[src/rtl/bsg_pipe_skid_stage.sv]
// Two-entry valid/ready skid stage; enqueued data appears on data_o the cycle after the edge.
// ready_o is a pure function of state and reset, so consumer stalls are absorbed by the skid slot.
module bsg_pipe_skid_stage #(
    parameter int width_p     = 8,
    parameter int ctr_width_p = 16
) (
    input  logic                   clk,
    input  logic                   reset,
    input  logic [width_p-1:0]     data_i,
    input  logic                   v_i,
    output logic                   ready_o,
    output logic [width_p-1:0]     data_o,
    output logic                   v_o,
    input  logic                   ready_i,
    output logic [1:0]             count_o,
    output logic [ctr_width_p-1:0] stall_cnt_o
);

    typedef enum logic [1:0] {
        EMPTY = 2'd0,
        BUSY  = 2'd1,
        FULL  = 2'd2
    } state_e;

    localparam logic [ctr_width_p-1:0] ctr_one_lp = ctr_width_p'(1);

    state_e                 state_q, state_d;
    logic [width_p-1:0]     main_data_q, main_data_d;
    logic [width_p-1:0]     skid_data_q, skid_data_d;
    logic [ctr_width_p-1:0] stall_cnt_q, stall_cnt_d;
    logic                   enq, deq;

    assign ready_o     = ~reset & (state_q != FULL);
    assign v_o         = (state_q != EMPTY);
    assign data_o      = main_data_q;
    assign count_o     = state_q;
    assign stall_cnt_o = stall_cnt_q;

    assign enq = v_i & ready_o;
    assign deq = v_o & ready_i;

    always_comb begin
        state_d     = state_q;
        main_data_d = main_data_q;
        skid_data_d = skid_data_q;
        stall_cnt_d = stall_cnt_q;

        unique case (state_q)
            EMPTY: begin
                if (enq) begin
                    main_data_d = data_i;
                    state_d     = BUSY;
                end
            end
            BUSY: begin
                // Streaming (enq & deq) refills main directly and leaves skid alone.
                if (enq && deq) begin
                    main_data_d = data_i;
                end else if (enq) begin
                    skid_data_d = data_i;
                    state_d     = FULL;
                end else if (deq) begin
                    state_d     = EMPTY;
                end
            end
            FULL: begin
                if (deq) begin
                    main_data_d = skid_data_q;
                    state_d     = BUSY;
                end
            end
            default: state_d = EMPTY;
        endcase

        if (v_o && !ready_i && !(&stall_cnt_q)) begin
            stall_cnt_d = stall_cnt_q + ctr_one_lp;
        end
    end

    always_ff @(posedge clk) begin
        if (reset) begin
            state_q     <= EMPTY;
            main_data_q <= '0;
            stall_cnt_q <= '0;
        end else begin
            state_q     <= state_d;
            main_data_q <= main_data_d;
            stall_cnt_q <= stall_cnt_d;
        end
    end

    // Skid contents are only observable after a FULL transition, so no reset is needed.
    always_ff @(posedge clk) begin
        skid_data_q <= skid_data_d;
    end

endmodule

[config.mk]
export PLATFORM = ihp-sg13g2
export DESIGN_NAME = bsg_pipe_skid_stage
export DESIGN_NICKNAME = d
export VERILOG_FILES = /design/src/rtl/bsg_pipe_skid_stage.sv
export SDC_FILE = /design/constraint.sdc
export NUM_CORES = 1
export LEC_CHECK = 0
export ABC_AREA = 1
export CORE_UTILIZATION = 55
export DETAILED_ROUTE_END_ITERATION = 10
export DONT_BUFFER_PORTS = 1
export MAX_ROUTING_LAYER = Metal4
export PLACE_DENSITY_LB_ADDON = 0.2
export SETUP_SLACK_MARGIN = 0.4
export SLEW_MARGIN = 10
export SYNTH_ARGS = -nofsm -noshare
export SYNTH_HDL_FRONTEND = slang
export SYNTH_SLANG_ARGS = --single-unit
[constraint.sdc]
create_clock -name clk -period 2 [get_ports clk]
set_input_delay 0.4 -clock clk [delete_from_list [all_inputs] [get_ports clk]]
set_output_delay 0.4 -clock clk [all_outputs]
set_load 0.02 [all_outputs]
==> run summary, run 1 <==
CTS tree: built
Vias in the first global route: 1474
Xor-xnor portion of the synthesized cell area: 0.0230
Power density cells: 419 nW/µm²
RSZ-0062 raised after global routing: true
CORE AREA: 5410 µm²
First-pass GRT wire length: 9200 µm
Seq pwr share: 0.700
DR vias: 1487
Ys Warns: 1
Clock Skew: 5.04 ps
Clk sinks: 34
Critical Path AT: 1710 ps
Mapped Area: 3150 µm²
Critical path's largest stage delay: 240 ps
Mux share of post-synthesis cell area: 0
Hold_ws: 226 ps
Final Hold Fails: 0
Main combinational cell family by area after synthesis: simple AND/OR/NAND/NOR gates
WL/cell: 21.1 µm
Clk Latency, worst-skew pair: 220 ps
DRC violations left: 0
Syn Inst Count: 209
Clk slew on worst S/H paths: 40 ps
Setup violators final: 0
P_int: 1.25 mW
Crit-path cells: nand2_2 -> nor3_2 -> nand4_1 -> nor3_2 -> nand3_1 -> nor3_2 -> nand3_1 -> buf_2 -> buf_1 -> a21oi_1 -> nor2_2
Initial antenna violation count: 0
Most Frequent Cell on Critical Path: nor3_2
Setup TNS: 0 ps
Layout cell share with drive strength beyond 1: 0.121
Crit-path max FO: 8
Number of tapcells: 0
Simple-Gate Fraction of Synth Area: 0.213
Die height: 111 µm
Worst setup SP type: flop
Synthesized area per cell: 15.1 µm²
Filler cells: 286
Largest net degree at the start of global routing: 10
Max Slew Vio Count: 0
# IOs: 40
Die ar.: 12200 µm²
Crit-path slowest cell: dfrbpq_2
Nets@finish: 281
Post-synthesis compound-gate area fraction: 0.151
Total GRT Usage: 0.0967
Sequential fraction of the synthesis area: 0.529
Slew at the pin with the worst max-slew slack: 236 ps
Fmax: 624 MHz
Placer Congestion: 0.585
Grt ovf: 0
Peak supply drop: 3.89 mV
Area Growth Syn to Fin: 16.9%
Max clock buf depth: 2
Post-DP HPWL: 4180 µm
Vias/cell: 5.45
Worst Hold Class: in -> reg
Routed Antenna Nets: 0
Initial core utilization: 0.582
Cts hold-fix bufs: 0
Worst Setup End Kind: flop
N_diodes: 0
Count of cell types in the netlist: 20
Slack of the worst reg-to-reg path: 400 ps
Net switching power: 291 µW
Register area: 1670 µm²
Initial DRC count: 107
Cell Rows: 19
FF+latch count, synth: 34
Maxcap violations: 0
Chip Width: 111 µm
Area of the multi-input gates: 1270 µm²
H-tree level count: 3
Final period utilization: 0.801
Slew headroom: 0.906
1st-pass router iterations: 4
Gate power share: 0.079
CP Class: reg -> reg
Cell leakage power: 118 nW
Status: completed
Max-fanout violation count: 0
Total CTS buffers: 9
Switching Fraction: 0.188
Share of power burned in the clock network: 0.221
WP data required: 2110 ps
Port Buffers: 0
Root buffer cell: buf_4
Min Clock Period, post-route: 1600 ps
Post-Route WL: 5770 µm
-- through the flow --
stage	setup slack [ps]	std cells	utilization	total power, mW	cell area [µm²]
after floorplan	496	242	-	1.18	3390
after global placement	240	243	0.619	1.20	3350
after detailed placement	128	243	0.619	1.21	3350
after CTS	395	266	0.663	1.55	3590
after global routing	300	273	0.681	1.61	3680
final	399	273	0.681	1.54	3680
-- Yosys cell counts --
master / n / area [µm²]
a21oi_1: 38 / 345
dfrbpq_1: 34 / 1670
nand2_1: 28 / 203
nor2_1: 27 / 196
inv_1: 26 / 142
o21ai_1: 13 / 118
nand3_1: 12 / 109
xnor2_1: 5 / 72.6
buf_1: 4 / 29.0
and2_1: 3 / 27.2
nor2b_1: 3 / 27.2
nor3_1: 3 / 27.2
nor3_2: 3 / 49.0
buf_4: 2 / 29.0
buf_8: 2 / 47.2
nand2_2: 2 / 21.8
a21oi_2: 1 / 14.5
buf_2: 1 / 9.07
nand4_1: 1 / 10.9
tiehi: 1 / 7.26
-- layout by cell type, fill, tap and decap left out, drive strengths merged --
master / count
a21oi: 39
and2: 3
buf: 34
dfrbpq: 34
inv: 32
nand2: 30
nand3: 12
nand4: 1
nor2: 27
nor2b: 3
nor3: 6
o21ai: 13
tiehi: 34
xnor2: 5
-- final timing paths --
check,cells past startpoint,to,from
min reg2reg,2,skid_data_q[0]$_DFFE_PP_,skid_data_q[0]$_DFFE_PP_
max reg2reg,11,stall_cnt_o[1]$_SDFFE_PP0P_,stall_cnt_o[1]$_SDFFE_PP0P_
max,11,stall_cnt_o[1]$_SDFFE_PP0P_,stall_cnt_o[1]$_SDFFE_PP0P_
min,1,stall_cnt_o[2]$_SDFFE_PP0P_,reset
-- metal layers --
| layer | vias up | routed length, µm | GRT usage | share of wire |
|---|---|---|---|---|
| Metal5 | - | 0 | - | 0 |
| Metal4 | 0 | 183 | 0.00118 | 0.032 |
| Metal3 | 34 | 2220 | 0.0965 | 0.38 |
| Metal2 | 659 | 3370 | 0.192 | 0.58 |
| Metal1 | 794 | - | - | - |
-- state kept, by name, indices dropped and copies added (netlist names) --
register     flops
stall_cnt_o     16
data_o           8
skid_data_q      8
count_o          2
-- power groups by stage --
| stage | registers [mW] | clock network [mW] | logic, mW |
|---|---|---|---|
| after global routing | 1.09 | 0.382 | 0.145 |
| after detailed placement | 1.09 | 0 | 0.118 |
| after CTS | 1.08 | 0.349 | 0.120 |
| after global placement | 1.09 | 0 | 0.115 |
| final | 1.08 | 0.341 | 0.123 |
| after floorplan | 1.08 | 0 | 0.101 |
-- cell type report --
| type | count | area share |
|---|---|---|
| inverters | 26 | 0.0389 |
| clock inverters | 6 | 0.00887 |
| flip-flops and latches | 34 | 0.454 |
| repair buffers | 25 | 0.0517 |
| clock buffers | 9 | 0.0355 |
| multi-input cells | 139 | 0.344 |
| tie cells | 34 | 0.0670 |
-- worst max-delay path, delay by kind of cell (launching register included) --
family | cells | cell delay [ps]
AOI/OAI and AO/OA | 1 | 90
buffers and inverters | 2 | 240
DFF | 1 | 240
and+or+nand+nor | 8 | 910
-- repair_timing --
item / 4_1_cts / 5_1_grt
setup buffers: 8 / 7
setup endpoints to repair: 16 / 23
gates resized for setup: 6 / 11
pin swaps: 5 / 6
-- logic make-up (layout without fill, tap and decap cells) --
kind of cell,Yosys count,after routing
AO/OA/AOI/OAI,52,52
XOR/XNOR,5,5
buffers and inverters,35,66
flip-flops,34,34
other,1,34
AND/OR/NAND/NOR,82,82
(Power assumes the default switching activity.)
==> run 2, diff against run 1 <==
Clock period 2 ns to 1.6 ns, I/O delays scaled along.
==> run summary, run 2 (synthesized netlist as in run 1, its figures left out) <==
Status: completed (unchanged)
Cell Rows: 19 (unchanged)
Area Growth Syn to Fin: 24.3% (was 16.9%)
CP Class: reg -> reg (unchanged)
Net switching power: 375 µW (was 291 µW)
Layout cell share with drive strength beyond 1: 0.185 (was 0.121)
Nets@finish: 300 (was 281)
Power density cells: 500 nW/µm² (was 419 nW/µm²)
Root buffer cell: buf_4 (unchanged)
N_diodes: 0 (unchanged)
1st-pass router iterations: 4 (unchanged)
Gate power share: 0.091 (was 0.079)
H-tree level count: 3 (unchanged)
Clk slew on worst S/H paths: 40 ps (about the same)
CTS tree: built (unchanged)
Switching Fraction: 0.192 (was 0.188)
Final period utilization: 0.985 (was 0.801)
WP buf/inv: 9 (was 2)
Cts hold-fix bufs: 0 (unchanged)
Hold_ws: 144 ps (was 226 ps)
Max reg flops: 16 (unchanged)
Slack of the worst reg-to-reg path: 20 ps (was 400 ps)
CORE AREA: 5410 µm² (unchanged)
Largest delay share family, worst path: buffers and inverters (was simple AND/OR/NAND/NOR gates)
WP data required: 1700 ps (was 2110 ps)
Most Frequent Cell on Critical Path: buf_1 (was nor3_2)
Die ar.: 12200 µm² (unchanged)
Clk Latency, worst-skew pair: 220 ps (about the same)
Largest net degree at the start of global routing: 10 (unchanged)
Clk sinks: 34 (unchanged)
Worst Slack Setup Final: 23.7 ps (was 399 ps)
Crit-path slowest cell: dfrbpq_2 (unchanged)
Routed Antenna Nets: 0 (unchanged)
Setup violators final: 0 (unchanged)
Slew headroom: 0.923 (was 0.906)
Final core occ: 0.723 (was 0.681)
Min Clock Period, post-route: 1580 ps (was 1600 ps)
RSZ-0062 raised after global routing: true (unchanged)
Crit-path cells: nand2_2 -> nor3_2 -> nand4_1 -> buf_1 -> buf_1 -> buf_1 -> buf_1 -> buf_2 -> buf_2 -> buf_2 -> buf_1 -> buf_1 -> nor2_2 -> nand3_1 -> a21oi_2 (was nand2_2 -> nor3_2 -> nand4_1 -> nor3_2 -> nand3_1 -> nor3_2 -> nand3_1 -> buf_2 -> buf_1 -> a21oi_1 -> nor2_2)
Worst Setup End Kind: flop (unchanged)
WL/cell: 20.8 µm (was 21.1 µm)
Grt ovf: 0 (unchanged)
Total GRT Usage: 0.0990 (was 0.0967)
Placer Congestion: 0.582 (was 0.585)
Max Slew Vio Count: 0 (unchanged)
Post-Route WL: 6070 µm (was 5770 µm)
Port Buffers: 0 (unchanged)
Initial DRC count: 84 (was 107)
First-pass GRT wire length: 9450 µm (was 9200 µm)
Max clock buf depth: 2 (unchanged)
Crit-path max FO: 2 (was 8)
# IOs: 40 (unchanged)
DRC violations left: 0 (unchanged)
Die height: 111 µm (unchanged)
Clock Skew: 6.45 ps (was 5.04 ps)
Number of tapcells: 0 (unchanged)
Peak supply drop: 6.43 mV (was 3.89 mV)
Worst Hold Class: in -> reg (unchanged)
Chip Width: 111 µm (unchanged)
Post-DP HPWL: 4310 µm (was 4180 µm)
Share of power burned in the clock network: 0.218 (was 0.221)
Slew at the pin with the worst max-slew slack: 193 ps (was 236 ps)
Critical path's largest stage delay: 190 ps (was 240 ps)
Commonest non-fill, non-tap cell in the layout: tiehi (was a21oi_1)
Initial core utilization: 0.582 (unchanged)
Tot Pwr: 1.96 mW (was 1.54 mW)
Critical Path AT: 1670 ps (was 1710 ps)
Vias/cell: 5.46 (was 5.45)
Worst setup SP type: flop (unchanged)
Commonest cells after routing, fill and taps aside: tiehi (34), buf_1 (32), a21oi_1 (31), inv_1 (30), dfrbpq_1 (28) (was a21oi_1 (35), tiehi (34), inv_1 (31), dfrbpq_1 (30), nor2_1 (25))
Max-fanout violation count: 0 (unchanged)
Maxcap violations: 0 (unchanged)
Fmax: 634 MHz (was 624 MHz)
Initial antenna violation count: 0 (unchanged)
DR vias: 1594 (was 1487)
Total CTS buffers: 9 (unchanged)
P_int: 1.58 mW (was 1.25 mW)
Cell leakage power: 112 nW (was 118 nW)
Final Hold Fails: 0 (unchanged)
Seq pwr share: 0.691 (was 0.700)
Vias in the first global route: 1548 (was 1474)
Place WS: 34.4 ps (was 128 ps)
==> run 2: through the flow <==
stage                     std cells  area [µm²]  TNS, ps
after global routing            292        3910     -174
after CTS                       285        3740        0
after global placement          254        3450        0
after floorplan                 242        3410        0
after detailed placement        254        3450        0
final                           292        3910        0
==> run 2: layout make-up <==
cell class / count / area (µm²)
Clock buffer: 9 / 131
Timing Repair Buffer: 44 / 372
Inverter: 26 / 149
Multi-Input combinational cell: 139 / 1310
Clock inverter: 6 / 32.7
Sequential cell: 34 / 1680
Fill cell: 257 / 1500
Tie cell: 34 / 247
==> run 2: worst paths after layout <==
path / start / endpoint / cells past startpoint
hold / removal: reset / stall_cnt_o[10]$_SDFFE_PP0P_ / 1
setup reg to reg: stall_cnt_o[1]$_SDFFE_PP0P_ / stall_cnt_o[8]$_SDFFE_PP0P_ / 15
hold reg to reg: skid_data_q[0]$_DFFE_PP_ / skid_data_q[0]$_DFFE_PP_ / 2
setup / recovery: stall_cnt_o[1]$_SDFFE_PP0P_ / stall_cnt_o[8]$_SDFFE_PP0P_ / 15
==> run 2: worst register-to-register path, delay by kind of cell, from the launching register on <==
family,cells,stage delay (ps)
and+or+nand+nor,5,540
buffers and inverters,9,630
AOI/OAI and AO/OA,1,90
DFF,1,190
==> run 2: routing by layer <==
| layer | share of wire | routed length [µm] | up-vias | GRT usage |
|---|---|---|---|---|
| Metal3 | 0.40 | 2410 | 61 | 0.100 |
| Metal4 | 0.056 | 340 | 0 | 0.00118 |
| Metal5 | 0 | 0 | - | - |
| Metal2 | 0.55 | 3320 | 702 | 0.195 |
| Metal1 | - | - | 831 | - |
==> run 2: power by group through the flow <==
stage	combinational [mW]	sequential, mW	clock (mW)
after floorplan	0.128	1.35	0
after global placement	0.151	1.36	0
after detailed placement	0.156	1.36	0
after CTS	0.159	1.35	0.437
after global routing	0.203	1.36	0.479
final	0.177	1.35	0.427
==> run 2: what timing repair did <==
action / CTS / global route
endpoints found under the setup margin: 17 / 25
resized for setup: 6 / 29
pin swaps: 8 / 13
setup buffers: 16 / 7
==> run 3, diff against run 2 <==
Settings changed: BUFFER_PORTS_ARGS set to -buffer_cell sg13g2_buf_2, CORE_UTILIZATION 55 to 54, DONT_BUFFER_PORTS 1 to unset.
==> run summary, run 3 (synthesized netlist as in run 1, its figures left out) <==
Status: completed (unchanged)
Commonest non-fill, non-tap cell in the layout: buf_2 (was tiehi)
Initial core utilization: 0.578 (was 0.582)
Worst Hold End: skid_data_q[0]$_DFFE_PP_ (was stall_cnt_o[10]$_SDFFE_PP0P_)
Max-fanout violation count: 0 (unchanged)
Vias in the first global route: 1624 (was 1548)
Clk Latency, worst-skew pair: 220 ps (about the same)
Worst Setup End Kind: flop (unchanged)
Peak supply drop: 8.43 mV (was 6.43 mV)
Post-Route WL: 5860 µm (was 6070 µm)
Critical path's largest stage delay: 200 ps (was 190 ps)
Clock Skew: 6.52 ps (was 6.45 ps)
Slack of the worst reg-to-reg path: 70 ps (was 20 ps)
Area Growth Syn to Fin: 32.3% (was 24.3%)
Nets@finish: 339 (was 300)
H-tree level count: 3 (unchanged)
Commonest cells after routing, fill and taps aside: buf_2 (44), buf_1 (39), a21oi_1 (37), tiehi (34), inv_1 (32) (was tiehi (34), buf_1 (32), a21oi_1 (31), inv_1 (30), dfrbpq_1 (28))
Cell Rows: 19 (unchanged)
Most Frequent Cell on Critical Path: buf_1 (unchanged)
Slew headroom: 0.934 (was 0.923)
Number of tapcells: 0 (unchanged)
Power density cells: 474 nW/µm² (was 500 nW/µm²)
Root buffer cell: buf_4 (unchanged)
CORE AREA: 5450 µm² (was 5410 µm²)
First-pass GRT wire length: 9270 µm (was 9450 µm)
Total GRT Usage: 0.0950 (was 0.0990)
Die ar.: 12400 µm² (was 12200 µm²)
Worst reg2reg path startpoint: stall_cnt_o[1]$_SDFFE_PP0P_ (unchanged)
Worst setup SP type: flop (unchanged)
Wire length on Metal3: 2330 µm (was 2410 µm)
DR vias: 1676 (was 1594)
Final Hold Fails: 0 (unchanged)
Setup violators final: 0 (unchanged)
R2R cell count: 14 (was 15)
Tot Pwr: 1.98 mW (was 1.96 mW)
Critical Path AT: 1620 ps (was 1670 ps)
Worst Hold Class: in -> reg (unchanged)
N_diodes: 0 (unchanged)
Placer Congestion: 0.614 (was 0.582)
Largest net degree at the start of global routing: 9 (was 10)
Clk slew on worst S/H paths: 40 ps (about the same)
Routed Antenna Nets: 0 (unchanged)
WL/cell: 17.7 µm (was 20.8 µm)
Worst r2r dst: stall_cnt_o[10]$_SDFFE_PP0P_ (was stall_cnt_o[8]$_SDFFE_PP0P_)
Post-DP HPWL: 4310 µm (about the same)
Max Slew Vio Count: 0 (unchanged)
CTS tree: built (unchanged)
Initial DRC count: 94 (was 84)
RSZ-0062 raised after global routing: true (unchanged)
Clk sinks: 34 (unchanged)
Hold path startpoint: data_i[0] (was reset)
Cell leakage power: 98.3 nW (was 112 nW)
Max clock buf depth: 2 (unchanged)
Chip Width: 111 µm (about the same)
DRC violations left: 0 (unchanged)
Total CTS buffers: 9 (unchanged)
# IOs: 40 (unchanged)
Final core occ: 0.765 (was 0.723)
Crit-path cells: nand2_2 -> nor3_2 -> nand4_1 -> nor3_2 -> buf_1 -> buf_1 -> buf_1 -> buf_1 -> buf_1 -> buf_2 -> nand2_2 -> xnor2_1 -> nand3_1 -> a21oi_1 (was nand2_2 -> nor3_2 -> nand4_1 -> buf_1 -> buf_1 -> buf_1 -> buf_1 -> buf_2 -> buf_2 -> buf_2 -> buf_1 -> buf_1 -> nor2_2 -> nand3_1 -> a21oi_2)
Vias/cell: 5.06 (was 5.46)
Max reg flops: 16 (unchanged)
Initial antenna violation count: 0 (unchanged)
CP Class: reg -> reg (unchanged)
Maxcap violations: 0 (unchanged)
Hold depth: 3 (was 1)
Final period utilization: 0.957 (was 0.985)
Largest delay share family, worst path: simple AND/OR/NAND/NOR gates (was buffers and inverters)
Metal4 Wirelength: 350 µm (was 340 µm)
Metal2 WL: 3190 µm (was 3320 µm)
Crit-path slowest cell: dfrbpq_2 (unchanged)
Port Buffers: 39 (was 0)
WP data required: 1690 ps (was 1700 ps)
Die height: 111 µm (about the same)
Fmax: 653 MHz (was 634 MHz)
Grt ovf: 0 (unchanged)
1st-pass router iterations: 4 (unchanged)
Min Clock Period, post-route: 1530 ps (was 1580 ps)
Crit-path max FO: 2 (unchanged)
Slew at the pin with the worst max-slew slack: 164 ps (was 193 ps)
Layout cell share with drive strength beyond 1: 0.227 (was 0.185)
WP buf/inv: 6 (was 9)
run 3: cell count changes in the layout (fill, tap and decap cells not counted), moves of 3 or more:
cell     previous run  this run
buf_2               8        44
buf_1              32        39
buf_4              12         9
a21oi_1            31        37
a21oi_2             8         2
run 3: worst min-delay path, delay by kind of cell:
family,cells,cell delay [ps]
buffers and inverters,1,60
AND/OR/NAND/NOR,1,30
AO/OA/AOI/OAI,1,30
run 3: power breakdown:
part	internal, mW	total (mW)	switching, mW
registers	1.30	1.33	0.0312
clock network	0.217	0.422	0.205
logic	0.0841	0.224	0.139
run 3: per-layer routing:
layer   vias to the layer above  part of all wire  global-route usage
Metal1                      908                 -                   -
Metal2                      704              0.54               0.188
Metal3                       64              0.40              0.0959
Metal4                        0             0.060             0.00117
Metal5                        -                 0                   -
run 3: metrics by stage:
| stage | hold slack [ps] | cells | setup TNS, ps | instance area, µm² | setup slack [ps] |
|---|---|---|---|---|---|
| CTS | 273 | 316 | 0 | 4040 | 92.0 |
| floorplan | 268 | 242 | 0 | 3410 | 146 |
| detailed placement | 286 | 288 | 0 | 3760 | 68.4 |
| finish | 286 | 331 | 0 | 4170 | 68.3 |
| global placement | 282 | 288 | 0 | 3760 | 150 |
| global route | 269 | 331 | -644 | 4170 | -84.8 |
run 3: worst max-delay path by stage:
stage	endpoint	cells after the start	startpoint
finish	stall_cnt_o[10]$_SDFFE_PP0P_	14	stall_cnt_o[1]$_SDFFE_PP0P_
global route	stall_cnt_o[5]$_SDFFE_PP0P_	11	stall_cnt_o[1]$_SDFFE_PP0P_
CTS	stall_cnt_o[6]$_SDFFE_PP0P_	11	stall_cnt_o[0]$_SDFFE_PP0P_
detailed placement	stall_cnt_o[6]$_SDFFE_PP0P_	11	stall_cnt_o[1]$_SDFFE_PP0P_
global placement	stall_cnt_o[5]$_SDFFE_PP0P_	11	stall_cnt_o[2]$_SDFFE_PP0P_
floorplan	stall_cnt_o[0]$_SDFFE_PP0P_	12	stall_cnt_o[1]$_SDFFE_PP0P_
run 3: what timing repair did:
item | 4_1_cts | 5_1_grt
pin swaps | 7 | 10
hold buffers | 0 | 0
setup buffers | 13 | 15
setup endpoints to repair | 17 | 23
gates resized for setup | 7 | 8
run 3: cell type report:
type,instances,area [µm²]
fill,267,1280
timing repair buffer,83,682
inverter,26,142
multi-input combinational,139,1260
clock buffer,9,131
clock inverter,6,32.7
sequential,34,1680
tie,34,247
